**src/rtl/eth_pkg.sv**
```systemverilog
// eth_pkg: shared Ethernet framing constants and transmit FSM state type
package eth_pkg;
  localparam logic [7:0] PREAMBLE_BYTE = 8'h55;
  localparam logic [7:0] SFD_BYTE = 8'hD5;
  localparam logic [31:0] CRC32_POLY = 32'h04C11DB7;
  localparam logic [31:0] CRC32_POLY_REFL = 32'hEDB88320;
  localparam logic [31:0] CRC32_INIT = 32'hFFFFFFFF;
  typedef enum logic [2:0] {
    ST_IDLE,
    ST_PREAMBLE,
    ST_SFD,
    ST_PAYLOAD,
    ST_PAD,
    ST_FCS,
    ST_IPG,
    ST_DRAIN
  } tx_state_t;
endpackage

```
**src/rtl/crc32_byte.sv**
```systemverilog
// crc32_byte: combinational reflected CRC-32 update by one byte, LSB first
module crc32_byte
  import eth_pkg::*;
(
  input  logic [31:0] crc_in,
  input  logic [7:0]  data_in,
  output logic [31:0] crc_out
);
  always_comb begin
    crc_out = crc_in ^ {24'h0, data_in};
    for (int i = 0; i < 8; i++) crc_out = crc_out[0] ? (crc_out >> 1) ^ CRC32_POLY_REFL : crc_out >> 1;
  end
endmodule

```
**src/rtl/eth_tx_framer.sv**
```systemverilog
// eth_tx_framer: RGMII transmit framer with preamble, padding, FCS, IPG and underrun abort
module eth_tx_framer
  import eth_pkg::*;
#(
  parameter int RGMII_W = 8,
  parameter int MIN_FRAME_BYTES = 60,
  parameter int IPG_BYTES = 12
) (
  input  logic               clk,
  input  logic               rst_n,
  input  logic [7:0]         s_data,
  input  logic               s_valid,
  input  logic               s_last,
  output logic               s_ready,
  output logic [RGMII_W-1:0] tx_data,
  output logic               tx_valid,
  output logic               tx_underrun
);
  localparam logic [15:0] MIN_C = 16'(MIN_FRAME_BYTES);
  localparam logic [15:0] IPG_C = 16'(IPG_BYTES);
  tx_state_t state, state_n;
  logic [15:0] cnt, cnt_n, cnt_inc;
  logic [31:0] crc, crc_n, crc_upd, fcs_word;
  logic [7:0] crc_byte, data_n, fcs_byte;
  logic inv, inv_n, valid_n, under_n, short;
  crc32_byte u_crc (
    .crc_in (crc),
    .data_in(crc_byte),
    .crc_out(crc_upd)
  );
  assign s_ready = (state == ST_PAYLOAD) || (state == ST_DRAIN);
  assign crc_byte = (state == ST_PAYLOAD && s_valid) ? s_data : 8'h00;
  assign cnt_inc = (cnt < MIN_C) ? cnt + 16'd1 : cnt;
  assign short = cnt_inc < MIN_C;
  assign fcs_word = inv ? crc : ~crc;
  assign fcs_byte = 8'(fcs_word >> {cnt[1:0], 3'b000});
  always_comb begin
    state_n = state;
    cnt_n = cnt;
    crc_n = crc;
    inv_n = inv;
    data_n = 8'h00;
    valid_n = 1'b0;
    under_n = 1'b0;
    case (state)
      ST_IDLE: if (s_valid) begin
        state_n = ST_PREAMBLE;
        cnt_n = '0;
        data_n = PREAMBLE_BYTE;
        valid_n = 1'b1;
      end
      ST_PREAMBLE: begin
        data_n = PREAMBLE_BYTE;
        valid_n = 1'b1;
        cnt_n = cnt + 16'd1;
        state_n = (cnt == 16'd5) ? ST_SFD : ST_PREAMBLE;
      end
      ST_SFD: begin
        data_n = SFD_BYTE;
        valid_n = 1'b1;
        crc_n = CRC32_INIT;
        cnt_n = '0;
        inv_n = 1'b0;
        state_n = ST_PAYLOAD;
      end
      ST_PAYLOAD: begin
        valid_n = 1'b1;
        if (s_valid) begin
          data_n = s_data;
          crc_n = crc_upd;
          cnt_n = (s_last && !short) ? '0 : cnt_inc;
          if (s_last) state_n = short ? ST_PAD : ST_FCS;
        end else if (cnt < MIN_C) begin
          inv_n = 1'b1;
          crc_n = crc_upd;
          cnt_n = short ? cnt_inc : '0;
          state_n = short ? ST_PAD : ST_FCS;
        end else begin
          inv_n = 1'b1;
          data_n = crc[7:0];
          under_n = 1'b1;
          cnt_n = 16'd1;
          state_n = ST_FCS;
        end
      end
      ST_PAD: begin
        valid_n = 1'b1;
        crc_n = crc_upd;
        cnt_n = short ? cnt_inc : '0;
        state_n = short ? ST_PAD : ST_FCS;
      end
      ST_FCS: begin
        valid_n = 1'b1;
        data_n = fcs_byte;
        under_n = inv && (cnt[1:0] == 2'd0);
        cnt_n = (cnt[1:0] == 2'd3) ? '0 : cnt + 16'd1;
        state_n = (cnt[1:0] == 2'd3) ? ST_IPG : ST_FCS;
      end
      ST_IPG: begin
        cnt_n = (cnt == IPG_C - 16'd1) ? '0 : cnt + 16'd1;
        if (cnt == IPG_C - 16'd1) state_n = inv ? ST_DRAIN : ST_IDLE;
      end
      ST_DRAIN: if (s_valid && s_last) state_n = ST_IDLE;
      default: state_n = ST_IDLE;
    endcase
  end
  always_ff @(posedge clk or negedge rst_n) begin
    if (!rst_n) begin
      state <= ST_IDLE;
      cnt <= '0;
      crc <= CRC32_INIT;
      inv <= 1'b0;
      tx_data <= '0;
      tx_valid <= 1'b0;
      tx_underrun <= 1'b0;
    end else begin
      state <= state_n;
      cnt <= cnt_n;
      crc <= crc_n;
      inv <= inv_n;
      tx_data <= RGMII_W'(data_n);
      tx_valid <= valid_n;
      tx_underrun <= under_n;
    end
  end
endmodule

```
**config.mk**
```make
export PLATFORM = asap7
export DESIGN_NAME = eth_tx_framer
export DESIGN_NICKNAME = d
export VERILOG_FILES = /design/src/rtl/eth_pkg.sv /design/src/rtl/crc32_byte.sv /design/src/rtl/eth_tx_framer.sv
export SDC_FILE = /design/constraint.sdc
export NUM_CORES = 1
export LEC_CHECK = 0
export BUFFER_PORTS_ARGS = -buffer_cell BUFx2_ASAP7_75t_R
export CORE_MARGIN = 2
export CORE_UTILIZATION = 35
export CORNER = BC
export DETAILED_ROUTE_END_ITERATION = 8
export PLACE_DENSITY = 0.61
export SETUP_SLACK_MARGIN = 50.0
export SLEW_MARGIN = 25
export SYNTH_ARGS = -nofsm -noshare
export SYNTH_HDL_FRONTEND = slang
export SYNTH_SLANG_ARGS = --single-unit
```
**constraint.sdc**
```tcl
# times in ps, capacitances in fF
create_clock -name clk -period 570 [get_ports clk]
set_input_delay 0 -clock clk [delete_from_list [all_inputs] [get_ports clk]]
set_output_delay 0 -clock clk [all_outputs]
set_load 5 [all_outputs]
```
**asap7_excerpts/config.mk**
```make
# Excerpt of asap7/config.mk
# The design's config.mk overrides what is set with ?=.
export DONT_USE_CELLS          = *x1p*_ASAP7* *xp*_ASAP7*
export DONT_USE_CELLS          += SDF* ICG*
export MIN_ROUTING_LAYER       ?= M2
export MIN_CLK_ROUTING_LAYER   ?= M4
export MAX_ROUTING_LAYER       ?= M7
```
**asap7_excerpts/tech.lef**
```lef
# Excerpt of asap7/lef/asap7_tech_1x_201209.lef
LAYER M1
  TYPE ROUTING ;
  DIRECTION VERTICAL ;
  PITCH 0.036 ;
  WIDTH 0.018 ;
END M1
LAYER M2
  TYPE ROUTING ;
  DIRECTION HORIZONTAL ;
  WIDTH 0.018 ;
  PITCH 0.045 0.036 ;
END M2
LAYER M3
  TYPE ROUTING ;
  DIRECTION VERTICAL ;
  PITCH 0.036 ;
  WIDTH 0.018 ;
END M3
LAYER M4
  TYPE ROUTING ;
  DIRECTION HORIZONTAL ;
  PITCH 0.048 ;
  WIDTH 0.024 ;
END M4
LAYER M5
  TYPE ROUTING ;
  DIRECTION VERTICAL ;
  PITCH 0.048 ;
  WIDTH 0.024 ;
END M5
LAYER M6
  TYPE ROUTING ;
  DIRECTION HORIZONTAL ;
  PITCH 0.064 ;
  WIDTH 0.032 ;
END M6
LAYER M7
  TYPE ROUTING ;
  DIRECTION VERTICAL ;
  PITCH 0.064 ;
  WIDTH 0.032 ;
  TYPE ROUTING ;
  DIRECTION VERTICAL ;
END M7
# Excerpt of asap7/lef/asap7sc7p5t_28_R_1x_220121a.lef
SITE asap7sc7p5t
  CLASS CORE ;
  SIZE 0.054 BY 0.270 ;
END asap7sc7p5t
```
**asap7_excerpts/setRC.tcl**
```tcl
# Excerpt of asap7/setRC.tcl
# kohm/um and fF/um, for estimates until the routed wires are extracted.
set_layer_rc -layer M2 -resistance 4.62311E-02 -capacitance 1.84542E-01
set_layer_rc -layer M3 -resistance 3.63251E-02 -capacitance 1.53955E-01
set_layer_rc -layer M4 -resistance 2.03083E-02 -capacitance 1.89434E-01
set_layer_rc -layer M5 -resistance 1.93005E-02 -capacitance 1.71593E-01
set_layer_rc -layer M6 -resistance 1.18619E-02 -capacitance 1.76146E-01
set_layer_rc -layer M7 -resistance 1.25311E-02 -capacitance 1.47030E-01
set_wire_rc -signal -resistance 3.23151E-02 -capacitance 1.73323E-01
set_wire_rc -clock -resistance 5.13971E-02 -capacitance 1.44549E-01
```
**asap7_excerpts/cells.lib**
```liberty
/* An excerpt, not the whole library; the values are those that the flow read. Cells: for some kinds
   of gate, the type with the most instances after synthesis of the first run. Some cells of the
   worst setup path after synthesis of the first run are included. Delay tables are given for some
   arcs of that path, cut to the rows and columns near its slews and loads. Where several tables fit
   an arc's edges, the slowest sets its delay; tables that set no delay on this path are left out.
   The other tables are samples, cut to their first index points. All files have the units and
   conditions of the first. Everything else is left out. */
/* asap7/lib/NLDM/asap7sc7p5t_INVBUF_RVT_FF_nldm_220122.lib.gz */
library (asap7sc7p5t_INVBUF_RVT_FF_nldm_211120) {
  delay_model : table_lookup;
  capacitive_load_unit (1,ff);
  leakage_power_unit : "1pW";
  time_unit : "1ps";
  voltage_unit : "1V";
  nom_temperature : 0;
  nom_voltage : 0.77;
  operating_conditions (PVT_0P77V_0C) {
    process : 1;
    temperature : 0;
    voltage : 0.77;
  }
  lu_table_template (delay_template_7x7_x1) {
    variable_1 : input_net_transition;
    variable_2 : total_output_net_capacitance;
  }
  cell (BUFx3_ASAP7_75t_R) {
    area : 0.08748;
    pin (Y) {
      direction : output;
      function : "A";
      timing () {
        related_pin : "A";
        timing_sense : positive_unate;
        timing_type : combinational;
        cell_rise (delay_template_7x7_x1) {
          index_1 ("5, 10, 20, 40");
          index_2 ("2.88, 5.76, 11.52, 23.04");
          values ( \
            "13.2707, 16.1685, 21.4832, 31.7658", \
            "14.7776, 17.6644, 22.9715, 33.2555", \
            "17.495, 20.3944, 25.6585, 35.9459", \
            "21.1285, 24.0605, 29.4169, 39.6587" \
          );
        }
      }
    }
    pin (A) {
      direction : input;
      capacitance : 0.693513;
    }
  }
  cell (INVx1_ASAP7_75t_R) {
    area : 0.04374;
    leakage_power () {
      value : 32.6162;
    }
    pin (Y) {
      direction : output;
      function : "!A";
      timing () {
        related_pin : "A";
        timing_sense : negative_unate;
        timing_type : combinational;
        cell_rise (delay_template_7x7_x1) {
          index_1 ("10, 20, 40");
          index_2 ("0.72, 1.44, 2.88");
          values ( \
            "6.61307, 8.77241, 12.5882", \
            "8.68634, 11.5546, 16.0743", \
            "11.5826, 15.3862, 21.4407" \
          );
        }
      }
    }
    pin (A) {
      direction : input;
      capacitance : 0.683716;
    }
  }
}
/* asap7/lib/NLDM/asap7sc7p5t_OA_RVT_FF_nldm_211120.lib.gz */
library (asap7sc7p5t_OA_RVT_FF_nldm_211120) {
  lu_table_template (delay_template_7x7_x1) {
    variable_1 : input_net_transition;
    variable_2 : total_output_net_capacitance;
  }
  cell (OA31x2_ASAP7_75t_R) {
    area : 0.2187;
    pin (Y) {
      direction : output;
      function : "(A1 * B1) + (A2 * B1) + (A3 * B1)";
      timing () {
        related_pin : "A3";
        timing_sense : positive_unate;
        timing_type : combinational;
        cell_rise (delay_template_7x7_x1) {
          index_1 ("5, 10");
          index_2 ("1.44, 2.88");
          values ( \
            "18.4112, 21.1719", \
            "19.6394, 22.3431" \
          );
        }
      }
    }
    pin (A1) {
      direction : input;
      capacitance : 0.976859;
    }
    pin (A2) {
      direction : input;
      capacitance : 0.981166;
    }
    pin (A3) {
      direction : input;
      capacitance : 1.15869;
    }
    pin (B1) {
      direction : input;
      capacitance : 0.556164;
    }
  }
}
/* asap7/lib/NLDM/asap7sc7p5t_SIMPLE_RVT_FF_nldm_211120.lib.gz */
library (asap7sc7p5t_SIMPLE_RVT_FF_nldm_250407) {
  lu_table_template (delay_template_7x7) {
    variable_1 : input_net_transition;
    variable_2 : total_output_net_capacitance;
  }
  cell (AND5x1_ASAP7_75t_R) {
    area : 0.11664;
    pin (Y) {
      direction : output;
      function : "(A * B * C * D * E)";
      timing () {
        related_pin : "E";
        timing_sense : positive_unate;
        timing_type : combinational;
        cell_rise (delay_template_7x7) {
          index_1 ("10, 20");
          index_2 ("5.76, 11.52");
          values ( \
            "43.8972, 59.8088", \
            "44.9093, 60.8201" \
          );
        }
      }
    }
    pin (A) {
      direction : input;
      capacitance : 0.565781;
    }
    pin (B) {
      direction : input;
      capacitance : 0.521039;
    }
    pin (C) {
      direction : input;
      capacitance : 0.519626;
    }
    pin (D) {
      direction : input;
      capacitance : 0.519304;
    }
    pin (E) {
      direction : input;
      capacitance : 0.560405;
    }
  }
  cell (XNOR2x2_ASAP7_75t_R) {
    area : 0.16038;
    cell_leakage_power : 154.365;
    leakage_power () {
      value : 154.365;
    }
    pin (Y) {
      direction : output;
      function : "(A * B) + (!A * !B)";
      timing () {
        related_pin : "A";
        timing_sense : negative_unate;
        timing_type : combinational;
        when : "!B";
        cell_fall (delay_template_7x7) {
          index_1 ("20, 40");
          index_2 ("1.44, 2.88, 5.76, 11.52");
          values ( \
            "28.2334, 30.7988, 35.0457, 42.4132", \
            "31.4746, 34.0404, 38.2794, 45.6578" \
          );
        }
      }
    }
    pin (A) {
      direction : input;
      capacitance : 1.08224;
    }
    pin (B) {
      direction : input;
      capacitance : 1.01434;
    }
  }
}
/* asap7/lib/NLDM/asap7sc7p5t_SEQ_RVT_FF_nldm_220123.lib */
library (asap7sc7p5t_SEQ_RVT_FF_nldm_220123) {
  lu_table_template (delay_template_7x7) {
    variable_1 : input_net_transition;
    variable_2 : total_output_net_capacitance;
  }
  power_lut_template (passive_power_template_7x1) {
    variable_1 : input_transition_time;
  }
  cell (DFFASRHQNx1_ASAP7_75t_R) {
    area : 0.37908;
    leakage_power () {
      value : 190.671;
    }
    pin (QN) {
      direction : output;
      function : "IQN";
      timing () {
        related_pin : "CLK";
        timing_sense : non_unate;
        timing_type : rising_edge;
        cell_fall (delay_template_7x7) {
          index_1 ("5, 10, 20");
          index_2 ("0.72, 1.44, 2.88");
          values ( \
            "36.5224, 40.4407, 46.7566", \
            "38.0546, 41.9779, 48.2945", \
            "40.8568, 44.7739, 51.0991" \
          );
        }
      }
    }
    pin (CLK) {
      direction : input;
      capacitance : 0.503152;
      internal_power () {
        when : "(!D * !RESETN * !SETN * !QN)";
        rise_power (passive_power_template_7x1) {
          index_1 ("5, 10");
          values ( \
            "0.3345, 0.32966" \
          );
        }
      }
    }
    pin (D) {
      direction : input;
      capacitance : 0.623429;
    }
    pin (RESETN) {
      direction : input;
      capacitance : 0.802909;
    }
    pin (SETN) {
      direction : input;
      capacitance : 1.16446;
    }
    ff (IQN,IQNN) {
      clear : "!SETN";
      clocked_on : "CLK";
      next_state : "!D";
      preset : "!RESETN";
    }
  }
}
```
## Word-level counts from Yosys, hierarchy flattened

Index checks and enable logic that the tools add are counted.

- Register bits after elaboration: 62

- Add/subtract/negate cells: 1
- $lt $le $gt $ge: 2
- Eq/ne operators: 16
- Shifts and indexed selects: 1
- Mux-type cells: 44
- Bitwise operators: 10
- Reductions and logical operators: 16

Operator list:

| cell | number |
|---|---|
| $mux 32 | 11 |
| $mux 16 | 8 |
| $not 13->14 | 8 |
| $pmux 16 s7 | 1 |
| $pmux 32 s3 | 1 |
| $pmux 8 s5 | 1 |
| $lt 16x6->1 const B | 2 |
| $not 32->32 | 1 |
| $shr 32x5->8 | 1 |
| $xor 32x8->32 | 1 |
| $mux 8 | 3 |
| $pmux 3 s8 | 1 |
| $mux 3 | 6 |
| $add 16x1->16 const B | 1 |
| $eq 16x3->1 const B | 1 |
| $eq 16x4->1 const B | 1 |
| $eq 3x3->1 const B | 4 |
| $mux 7 | 1 |
| $reduce_bool 7->1 | 1 |
| $eq 3x2->1 const B | 2 |
| $mux 1 | 6 |
| $ne 2x2->1 const B | 3 |
| $pmux 1 s2 | 3 |
| $reduce_and 2->1 | 3 |
| 15 further kinds | 19 |

## Logic depth before layout (Yosys ltp)

Gate-level depths: netlist of the first run.

- Depth in word-level cells: 23
- Mapped depth: 11
- Gate-level depth less buffers: 9

## Cells and area by module

From an unflattened synthesis of the first run, not the netlist that was laid out.

- Cell total of the unflattened synthesis: 499
- Area, all modules: 67.826 µm²

By module, submodules not included:

| module | instances | cells each | area an instance (µm²) | sequential area each (µm²) |
|---|---|---|---|---|
| eth_tx_framer | 1 | 427 | 56.264 | 23.503 |
| crc32_byte | 1 | 72 | 11.562 | 0.000 |

## Least setup slack after synthesis of the first run

Ideal clock, no wire load.

- Path type: reg-to-reg
- Start point: register state[0]
- End point: register crc[20]
- Setup time: 14.7 ps
- Data arrival time: 285.4 ps
- Path slack: 269.9 ps
- Cell stages (with the launch flop): 11
- Path buffers: 1
- Cells stage by stage: DFFASRHQNx1 > INVx1 > BUFx3 > AND5x1 > XNOR2x2 > XNOR2x2 > XNOR2x2 > XNOR2x2 > XNOR2x2 > XNOR2x2 > OA31x2

- Word-level cells in the longest chain between the ends: 20
- Elaborated cells between the ends (all ways): 26
- Classes of those cells: eq/ne: 4; mux: 12; bitwise: 7; reduce/logical: 3

Ends and longest elaborated chain:

| item | RTL line | RTL |
|---|---|---|
| from (decl) | eth_tx_framer.sv:21 | `tx_state_t state, state_n;` |
| from (signal assigned) | eth_tx_framer.sv:117 | `state <= state_n;` |
| $eq 3x2->1 | eth_tx_framer.sv:32, eth_tx_framer.sv:45 |  |
| $logic_and 1x1->1 | eth_tx_framer.sv:32 | `assign crc_byte = (state == ST_PAYLOAD && s_valid) ? s_data : 8'h00;` |
| $mux 8 | eth_tx_framer.sv:32 |  |
| $xor 32x8->32 | crc32_byte.sv:10 | `crc_out = crc_in ^ {24'h0, data_in};` |
| $mux 32 | crc32_byte.sv:11 | `for (int i = 0; i < 8; i++) crc_out = crc_out[0] ? (crc_out >> 1) ^ CRC32_POLY_REFL : crc_out >> 1;` |
| $not 13->14 (no line) | n/a |  |
| $mux 32 (2 in series) | crc32_byte.sv:11 |  |
| $not 13->14 (no line) | n/a |  |
| [2 not listed] | n/a |  |
| $mux 32 (2 in series) | crc32_byte.sv:11 |  |
| $not 13->14 (no line) | n/a |  |
| $mux 32 | crc32_byte.sv:11 |  |
| $not 13->14 (no line) | n/a |  |
| $mux 32 | crc32_byte.sv:11 |  |
| $mux 32 | eth_tx_framer.sv:73 | `end else if (cnt < MIN_C) begin` |
| $mux 32 | eth_tx_framer.sv:68 | `if (s_valid) begin` |
| $pmux 32 s3 | eth_tx_framer.sv:45 | `case (state)` |
| to (signal assigned) | eth_tx_framer.sv:119 | `crc <= crc_n;` |
| to (decl) | eth_tx_framer.sv:23 | `logic [31:0] crc, crc_n, crc_upd, fcs_word;` |

Parallel ways exist; a longest one is shown, timed or not. The select of a mux whose other input is x is not followed.
A chain may end at the register's enable or synchronous reset.

## Worst setup path after layout of the first run

Ends and elaborated chain as after synthesis.

## Cells and area after synthesis of the first run, for the excerpt's cell types

Cells by type:

| library cell | number | total area (µm²) |
|---|---|---|
| XNOR2x2 | 67 | 10.745 |
| DFFASRHQNx1 | 62 | 23.503 |
| INVx1 | 50 | 2.187 |
| AND5x1 | 5 | 0.583 |
| OA31x2 | 2 | 0.437 |
| BUFx3 | 2 | 0.175 |
| types not in the excerpt (28) | 267 | 28.096 |
| total | 455 | 65.727 |

## Cell delays on the worst setup path before layout of the first run

Ideal clock, no wire load.

- Path type: reg-to-reg
- Launch clock arrival: 0.0 ps

Arc by arc:

| library cell | timing arc | edge in and out | slew at the input (ps) | load (fF) | cell delay (ps) |
|---|---|---|---|---|---|
| DFFASRHQNx1 | CLK->QN | rise->fall | 0.0 | 2.34 | 42.9 |
| INVx1 | A->Y | fall->rise | 23.9 | 1.25 | 11.5 |
| BUFx3 | A->Y | rise->rise | 13.8 | 6.05 | 19.0 |
| AND5x1 | E->Y | rise->rise | 15.3 | 1.01 | 31.3 |
| XNOR2x2 | B->Y | rise->fall | 14.1 | 5.41 | 32.9 |
| XNOR2x2 | A->Y | fall->rise | 18.4 | 5.39 | 29.4 |
| XNOR2x2 | A->Y | rise->fall | 20.3 | 3.41 | 31.6 |
| XNOR2x2 | A->Y | fall->rise | 13.5 | 1.01 | 21.9 |
| XNOR2x2 | B->Y | rise->fall | 8.0 | 1.84 | 26.0 |
| XNOR2x2 | B->Y | fall->rise | 9.6 | 1.16 | 21.2 |
| OA31x2 | A3->Y | rise->rise | 8.4 | 0.62 | 17.7 |

- Data arrival time: 285.4 ps
- Data required time: 555.3 ps
- Path slack: 269.9 ps

==> results.yml, run 1 <==
clock_network:
  cts-resized-gates: 0
  cts_max_level: 3
  clkTransAtPathRegs_ps: 19
  clock_sinks: 62
  clk_latency_ps: 48
  cts_hold_repair.buffers: 25
  cts_tree: "done"
  clockRootBuffer: "BUFx4"
  cts_buffers: 9
  cts_buffer_depth: 2
  post-cts-setup-buffers: 0
die:
  die-area_um2: 313
  die_h_um: 17.7
  core_area_um2: 184
  start_util_pct: 35.8
  die_w_um: 17.7
  boundaryPins: 23
  rows: 50
synth:
  ys_ff_latch: 62
  synth_cell_types: 34
  netlist_area_um2: 65.7
  async_flop_share_pct: 100
  yosysWarningCount: 1
  ys_seq_area_share_pct: 35.8
  netlist_instances: 455
  synth_top_flop_cell: "DFFASRHQNx1"
  avgSynthCellArea_um2: 0.144
critical_path:
  crit_buf_inv: 1
  crit_fanout: 12
  critPathRequiredTime_ps: 605
  crit_path_start_kind: "flop"
  cp.arrival_ps: 400
  timing.critical_path.mode_cell: "XNOR2x2"
  cp_cell_sequence: "INVx1 > AND5x1 > XNOR2x2 > XNOR2x2 > XNOR2x2 > XNOR2x2 > XNOR2x2 > XNOR2x2 > OA31x2"
  critPathMaxStageDelay_ps: 72
  slowest_stage: "DFFASRHQNx1"
  path_delay_family: "XOR/XNOR gates"
  cp-end-kind: "flop"
  worst-setup-path-type: "flop to flop"
sta:
  drv_slew: 0
  fin_setup_tns_ps: 0
  fin_skew_ps: 3.63
  max-slew-margin-rel_pct: 51.0
  finalHoldViolations: 0
  worst-slew-pin-transition_ps: 157
  period_share_pct: 64.1
  period_minus_slack_ps: 365
  grt_setup_unrepaired: "false"
  clock.fmax_mhz: 2740
  worst_slack_ps: 205
  setup_viol: 0
cells_and_area:
  antenna_cells: 0
  layout-area-overhead-vs-synth_pct: 14.6
  drive_gt1_share_pct: 36.6
  n_fill_cell: 882
  layout.nets: 567
detailed_routing:
  wl_m4_um: 123
  drt_iter0_drc: 127
  wl_per_cell_um: 2.10
  vias: 4671
  vias_per_cell: 7.08
  dr.pass1.iters: 6
  drcViolationCount: 0
  antenna_left: 0
  routed_wl_um: 1390
  m3_length_um: 676
  wl_m2_um: 559
place:
  portBuffers: 22
  place_congestion: 0.562
  hpwlAfterDp_um: 985
  dp_slack_ps: 212
grt:
  grt_usage_pct: 5.24
  grt_overflow: 0
  grt_first_pass_wirelength_um: 2160
  grt_max_degree: 38
  grt_pass1_vias: 4090
status:
  status: "finished, final reports clean"
min_path:
  worst_hold_path_type: "input pin to flop"
job:
  drv_cap: 0
## tightest hold or removal path, delay by kind of cell
| kind | cells | cell delay, ps |
|---|---|---|
| simple gates | 1 | 15 |
| buf+inv | 3 | 34 |
| compound gates | 1 | 15 |
## sequential cells by signal, summed over array words and instances, names as in the netlist
name and flops:
crc 32, cnt 16, tx_data 8, state 3, inv 1, tx_underrun 1, tx_valid 1
## synthesized netlist by cell type, types with 8 or more instances
cell type,instances,area [µm²]
OA21x2,12,1.22
NOR2x1,14,1.22
AO21x1,43,3.76
OR3x1,12,1.05
OAI21x1,10,1.17
BUFx2,22,1.60
OA211x2,14,1.63
AND2x2,13,1.14
INVx1,50,2.19
XNOR2x2,67,10.7
AOI22x1,31,4.52
NAND2x1,25,2.19
AND3x1,8,0.700
XOR2x2,14,2.25
AND4x1,9,0.919
DFFASRHQNx1,62,23.5
## worst paths after layout
check                           from         end  slack, ps  cells after the start
max reg2reg                 state[0]     crc[20]        205                      9
max in group asynchronous      rst_n     crc[16]        500                      5
min in group asynchronous      rst_n  tx_data[6]          7                      5
min reg2reg                  crc[27]     crc[27]         39                      1
max                         state[0]     crc[20]        205                      9
min                        s_data[5]  tx_data[5]          2                      5
## layout make-up
type	count	area [µm²]	area share, %
clock buffers	11	1.33	1.76
clock inverters	5	0.467	0.620
inverters	51	2.26	3.00
multi-input cells	316	38.0	50.5
flip-flops and latches	62	23.5	31.2
well taps	100	2.92	3.87
tie cells	62	2.71	3.60
repair buffers	53	4.13	5.48
## kinds of logic after synthesis
group,after synthesis,share of synthesized area [%]
AO/OA/AOI/OAI,134,24.0
XOR/XNOR,81,19.8
buffers and inverters,76,6.37
flip-flops,62,35.8
other,1,0.0665
AND/OR/NAND/NOR,101,14.0
## routing by layer
layer / vias to the layer above / GRT usage, % / share of wire, %
M1: 1707 / - / -
M2: 2626 / 12.5 / 40
M3: 303 / 10.3 / 49
M4: 35 / 1.41 / 8.9
M5: 0 / 1.29 / 1.9
M6: 0 / 0 / 0
M7: - / 0 / 0
## cells in the final DEF, fill, tap and decap left out, drive strengths merged, types with 5 or more instances in the layout
| cell | count |
|---|---|
| XNOR2 | 67 |
| BUF | 64 |
| DFFASRHQN | 62 |
| TIEHI | 62 |
| INV | 56 |
| AO21 | 43 |
| AOI22 | 31 |
| NAND2 | 25 |
| NOR2 | 14 |
| OA211 | 14 |
| XOR2 | 14 |
| OR3 | 14 |
| AND2 | 13 |
| OA21 | 12 |
| OAI21 | 10 |
| AND4 | 9 |
| AND3 | 8 |
| OR2 | 7 |
| AO221 | 7 |
| AOI21 | 7 |
| OR4 | 6 |
| AND5 | 5 |
## metrics by stage
stage	std cells	instance area [µm²]	utilization, %	hold slack, ps
floorplan	516	68.4	-	-25.8
global placement	616	71.3	38.8	21.2
detailed placement	619	71.7	39.0	21.4
CTS	660	75.3	41.0	0.283
global route	660	75.3	41.0	1.33
finish	660	75.3	41.0	2.30
Power of run 1 is not shown: default switching activity piles up to over one toggle a cycle in this logic, so the estimate is an artifact.
==> inputs of run 2 (changes only) <==
- ABC_AREA: default -> 1
- PLACE_DENSITY: 0.61 -> 0.6
- clock period: 570 -> 340 ps (I/O delays scaled with it)
==> run 2 against run 1 <==
  * Final cell count rose by 18%
  * Via count grew 15%
  * Die area up 12%
  * Synthesized area rose by 15%
  * Global-route usage increased by 0.88 points
  * Synthesized cell count is 20% higher
  * Fmax grew 29%
  * Hold slack got worse by 0.50 ps
  * Critical endpoint is now cnt[9]
==> results.yml, run 2 <==
status:
  status: "finished, final reports clean"
cells_and_area:
  multi_input_area_um2: 47.8
  seqCellArea_um2: 23.5
  antenna_cells: 0
  n_fill_cell: 1037
  layout-area-overhead-vs-synth_pct: 15.0
  final_common_cell: "XOR2x2"
  top_regs: "crc x32, cnt x16, tx_data x8"
  layout.nets: 679
  top_register: "crc"
  layout_common_cells: "XOR2x2, INVx1, DFFASRHQNx1, TIEHIx1, BUFx2"
  drive_gt1_share_pct: 30.5
  largest_reg_flops: 32
sta:
  fin_skew_ps: 3.88
  clock.fmax_mhz: 3540
  grt_setup_unrepaired: "false"
  finalHoldViolations: 0
  max-slew-margin-rel_pct: 68.4
  worst_slack_ps: 57.7
  period_minus_slack_ps: 282
  period_share_pct: 83.0
  fin_setup_tns_ps: 0
  worst-slew-pin-transition_ps: 101
  drv_slew: 0
  setup_viol: 0
pwr:
  p_comb_share_pct: 73.9
  switching_share_pct: 46.7
  vdd_ir_drop_max_mv: 6.42
  p_clk_share_pct: 8.0
  intPower_mw: 1.54
  seq_power_share_pct: 18.0
  p_leak_nw: 50.2
  powerDensity_nw_per_um2: 33300
  p_sw_mw: 1.35
clock_network:
  cts_buffers: 9
  clkTransAtPathRegs_ps: 18
  cts_tree: "done"
  clock_sinks: 62
  cts_max_level: 3
  clockRootBuffer: "BUFx4"
  cts_buffer_depth: 2
  clk_latency_ps: 48
detailed_routing:
  vias_per_cell: 6.91
  drt_iter0_drc: 107
  antenna_left: 0
  routed_wl_um: 1710
  drcViolationCount: 0
  vias: 5376
  dr.pass1.iters: 4
  wl_per_cell_um: 2.20
synth:
  ys_seq_area_share_pct: 31.1
  netlist_instances: 548
  synth_cell_types: 39
  synth_top_cell_by_area: "DFFASRHQNx1"
  synth_most_common_cell: "XOR2x2"
  synth_top_flop_cell: "DFFASRHQNx1"
  netlist_area_um2: 75.6
  yosys.area.top_type_share_pct: 31.1
  yosysWarningCount: 1
  synthTopCellsByArea: "DFFASRHQNx1, XOR2x2, OAI21x1"
  avgSynthCellArea_um2: 0.138
  async_flop_share_pct: 100
  netlist_top_cells_count: "XOR2x2, INVx1, DFFASRHQNx1"
  ys_ff_latch: 62
critical_path:
  cp-end-kind: "flop"
  crit_fanout: 12
  cp.arrival_ps: 315
  critPathRequiredTime_ps: 372
  worst-setup-path-type: "flop to flop"
  crit_path_start_kind: "flop"
grt:
  grt_first_pass_wirelength_um: 2710
  grt_pass1_vias: 5022
  grt_usage_pct: 6.12
  grt_max_degree: 34
  grt_overflow: 0
place:
  place_congestion: 0.594
  portBuffers: 22
  dp_slack_ps: 42.8
  hpwlAfterDp_um: 1310
die:
  start_util_pct: 36.1
  die-area_um2: 350
  core_area_um2: 209
  boundaryPins: 23
  rows: 53
  die_h_um: 18.7
  die_w_um: 18.7
min_path:
  worst_hold_path_type: "input pin to flop"
job:
  drv_cap: 0
[run 2: cell types whose count changed after synthesis, moves of 13 or more]
| cell | delta |
|---|---|
| NOR2x1 | +32 |
| INVx1 | +14 |
| NAND2x1 | +19 |
| AO21x1 | -19 |
| OAI21x1 | +28 |
| AOI21x1 | +27 |
| XNOR2x2 | -65 |
| AOI22x1 | -13 |
| XOR2x2 | +58 |
| AND3x1 | +15 |
[run 2: final timing paths]
path / from / endpoint / slack, ps / cells past startpoint
max in group asynchronous: rst_n / crc[11] / 261 / 5
worst max register to register: cnt[10] / cnt[9] / 58 / 10
worst max-delay path: cnt[10] / cnt[9] / 58 / 10
worst min register to register: crc[2] / crc[2] / 40 / 1
min in group asynchronous: rst_n / crc[4] / 9 / 4
worst min-delay path: s_last / state[0] / 2 / 5
[run 2: power by group through the flow]
stage	clock [mW]	sequential [mW]	combinational, mW
after floorplan	0	0.507	1.90
after detailed placement	0	0.534	2.10
after CTS	0.236	0.521	2.14
final	0.233	0.522	2.14
after global placement	0	0.534	2.09
after global routing	0.245	0.528	2.22
[run 2: logic make-up (layout without fill, tap and decap cells)]
| logic type | count (synthesis) | after routing | share of synthesized area [%] |
|---|---|---|---|
| other | 1 | 62 | 0.0578 |
| XOR/XNOR | 82 | 82 | 17.5 |
| flip-flops | 62 | 62 | 31.1 |
| AND/OR/NAND/NOR | 169 | 169 | 21.8 |
| buffers and inverters | 84 | 147 | 5.75 |
| AO/OA/AOI/OAI | 150 | 150 | 23.8 |
[run 2: layout make-up]
cell class	instances	area share, %
multi-input cells	401	54.9
flip-flops and latches	62	27.0
repair buffers	63	5.68
inverters	68	3.55
well taps	106	3.55
tie cells	62	3.12
clock buffers	11	1.59
clock inverters	5	0.536
[run 2: metal layers]
metal	global-route usage [%]	wire length (µm)	up-vias
M1	-	-	1995
M2	14.9	712	3042
M3	11.8	810	314
M4	1.50	152	25
M5	1.62	36	0
M6	0	0	0
M7	0	0	-
[run 2: per-stage QoR]
stage	power (mW)	hold slack, ps	instances	area (µm²)	utilization (%)
global placement	2.63	22.2	731	82.7	39.5
global route	2.99	0.0262	778	87.0	41.5
detailed placement	2.63	21.4	731	82.7	39.5
finish	2.90	1.79	778	87.0	41.5
floorplan	2.41	-25.8	609	78.3	-
CTS	2.90	0.0394	778	87.0	41.5
[run 2: critical path, cell delays in order, from the launching register on]
cell and delay, ps:
DFFASRHQNx1 57, NAND2x1 18, NOR2x1 16, NAND2x1 26, INVx1 16, NAND2x1 17, AOI21x1 29, NAND2x1 39
AND2x2 21, OAI21x1 9, NAND3x1 12
[run 2: timing repair]
item | 4_1_cts | 5_1_grt
hold buffers | 25 | 0
setup buffers | 6 | 0
gates resized for setup | 1 | 1
endpoints found under the hold margin | 55 | 0
setup endpoints to repair | 15 | 12
pin swaps | 1 | 0
No activity file was read; power rests on OpenSTA's default activity.
==> inputs of run 3 (changes only) <==
- ABC_AREA: 1 -> 0
- PLACE_DENSITY: 0.6 -> 0.62
- clock period: 340 -> 243 ps (I/O delays scaled with it)
==> run 3 against run 2 <==
  * The run now ends with negative setup slack unresolved
  * Count of clock-buffer cells in the layout down 1
  * Fmax up 2.2%
  * Global-route usage is 0.17 points lower
  * First-iteration DRC count up 51%
  * Die area down 10%
  * Critical path depth is 1 lower
  * Worst setup slack worse by 91 ps
  * Register-to-register slack got worse by 91 ps
  * Critical path type unchanged
  * Critical endpoint is now crc[20]
  * Largest cell class unchanged
==> results.yml, run 3 (synthesis results as in run 1) <==
place:
  portBuffers: 22
  place_congestion: 0.562
  dpl_cell_area_um2: 78.2
  hpwlAfterDp_um: 1040
die:
  rows: 50
  start_util_pct: 35.8
  boundaryPins: 23
  core_area_um2: 184
  die_w_um: 17.7
  die_h_um: 17.7
  die-area_um2: 313
clock_network:
  cts_max_level: 3
  clkTransAtPathRegs_ps: 19
  clk_latency_ps: 48
  cts_tree: "done"
  clock_sinks: 62
  clockRootBuffer: "BUFx4"
  cts_buffers: 9
  cts_buffer_depth: 2
cells_and_area:
  layout.nets: 684
  finalInstanceArea_um2: 91.2
  n_fill_cell: 836
  top_register: "crc"
  layout_common_cells: "BUFx3, XNOR2x2, DFFASRHQNx1, TIEHIx1"
  top_regs: "crc x32, cnt x16, tx_data x8"
  final_common_cell: "BUFx3"
  layout-area-overhead-vs-synth_pct: 38.7
  largest_reg_flops: 32
  finish.utilization_pct: 49.6
  drive_gt1_share_pct: 51.6
  antenna_cells: 0
critical_path:
  cp.arrival_ps: 311
  slowest_stage: "DFFASRHQNx1"
  crit_buf_inv: 1
  cp-end-kind: "flop"
  crit_fanout: 6
  critPathRequiredTime_ps: 277
  crit_path_start_kind: "flop"
  path_delay_family: "XOR/XNOR gates"
  critPathMaxStageDelay_ps: 52
  timing.critical_path.mode_cell: "XNOR2x2"
  worst-setup-path-type: "flop to flop"
  cp_cell_sequence: "INVx4 > AND5x2 > XNOR2x2 > XNOR2x2 > XNOR2x2 > XNOR2x2 > XNOR2x2 > XNOR2x2 > OA31x2"
detailed_routing:
  drcViolationCount: 0
  wl_per_cell_um: 2.04
  routed_wl_um: 1580
  vias_per_cell: 6.77
  vias: 5264
  dr.pass1.iters: 4
  antenna_left: 0
  drt_iter0_drc: 162
sta:
  period_share_pct: 114
  setup_viol: 27
  worst-slew-pin-transition_ps: 102
  fin_skew_ps: 4.40
  max-slew-margin-rel_pct: 68.2
  worst_slack_ps: -33.3
  grt_setup_unrepaired: "true"
  clock.fmax_mhz: 3620
  period_minus_slack_ps: 276
  finalHoldViolations: 0
  drv_slew: 0
status:
  violations: "negative setup slack"
  status: "complete, but fails checks"
grt:
  grt_usage_pct: 5.95
  grt_pass1_vias: 4652
  grt_first_pass_wirelength_um: 2450
  grt_max_degree: 23
  grt_overflow: 0
min_path:
  worst_hold_path_type: "input pin to flop"
job:
  drv_cap: 0
-- run 3: per-stage QoR --
stage,TNS (ps),hold slack (ps),setup WS (ps),std cells
4_1_cts,-395,-2.21,-32.3,760
2_1_floorplan,-519,-25.8,-50.4,516
6_report,-452,1.78,-33.3,777
3_3_place_gp,-573,17.8,-32.9,679
5_1_grt,-557,1.53,-36.5,777
3_5_place_dp,-578,18.0,-35.3,679
-- run 3: area by class of cell --
cell class                      count  area (µm²)  share of cell area [%]
Clock buffer                       10        1.15                    1.26
Clock inverter                      6       0.525                   0.576
Inverter                           51        2.43                    2.67
Multi-Input combinational cell    316        40.0                    43.9
Sequential cell                    62        23.5                    25.8
Tap cell                          100        2.92                    3.20
Tie cell                           62        2.71                    2.97
Timing Repair Buffer              170        17.9                    19.7
-- run 3: path summary, 6_finish.rpt --
kind	startpoint	endpoint	slack, ps	cells past startpoint
max	state[1]	crc[20]	-33	9
min	s_last	cnt[0]	2	5
max reg2reg	state[1]	crc[20]	-33	9
min reg2reg	crc[27]	crc[27]	39	1
max in group asynchronous	rst_n	crc[9]	167	5
min in group asynchronous	rst_n	tx_data[4]	4	5
-- run 3: worst min-delay path, cell delays in order --
cell and delay, ps:
BUFx2 10, BUFx2 15, OR3x1 14, AND3x1 19
AOI21x1 6
-- run 3: timing repair --
| action | in CTS | in global routing |
|---|---|---|
| pin swaps | 62 | 42 |
| resized for setup | 75 | 27 |
| cloned | 3 | 2 |
| setup endpoints to repair | 60 | 60 |
| setup buffers | 42 | 13 |
| hold buffers | 20 | 2 |
| hold endpoints to repair | 34 | 2 |
-- run 3: per-layer routing --
| metal | share of wire, % | track usage (%) | routed length (µm) | vias to the layer above |
|---|---|---|---|---|
| M7 | 0 | 0 | 0 | - |
| M6 | 0 | 0 | 0 | 0 |
| M5 | 2.6 | 1.76 | 41 | 0 |
| M4 | 9.4 | 1.03 | 149 | 40 |
| M3 | 49 | 11.9 | 783 | 321 |
| M2 | 38 | 14.2 | 609 | 2962 |
| M1 | - | - | - | 1941 |
Power of run 3 is left out for the same reason.
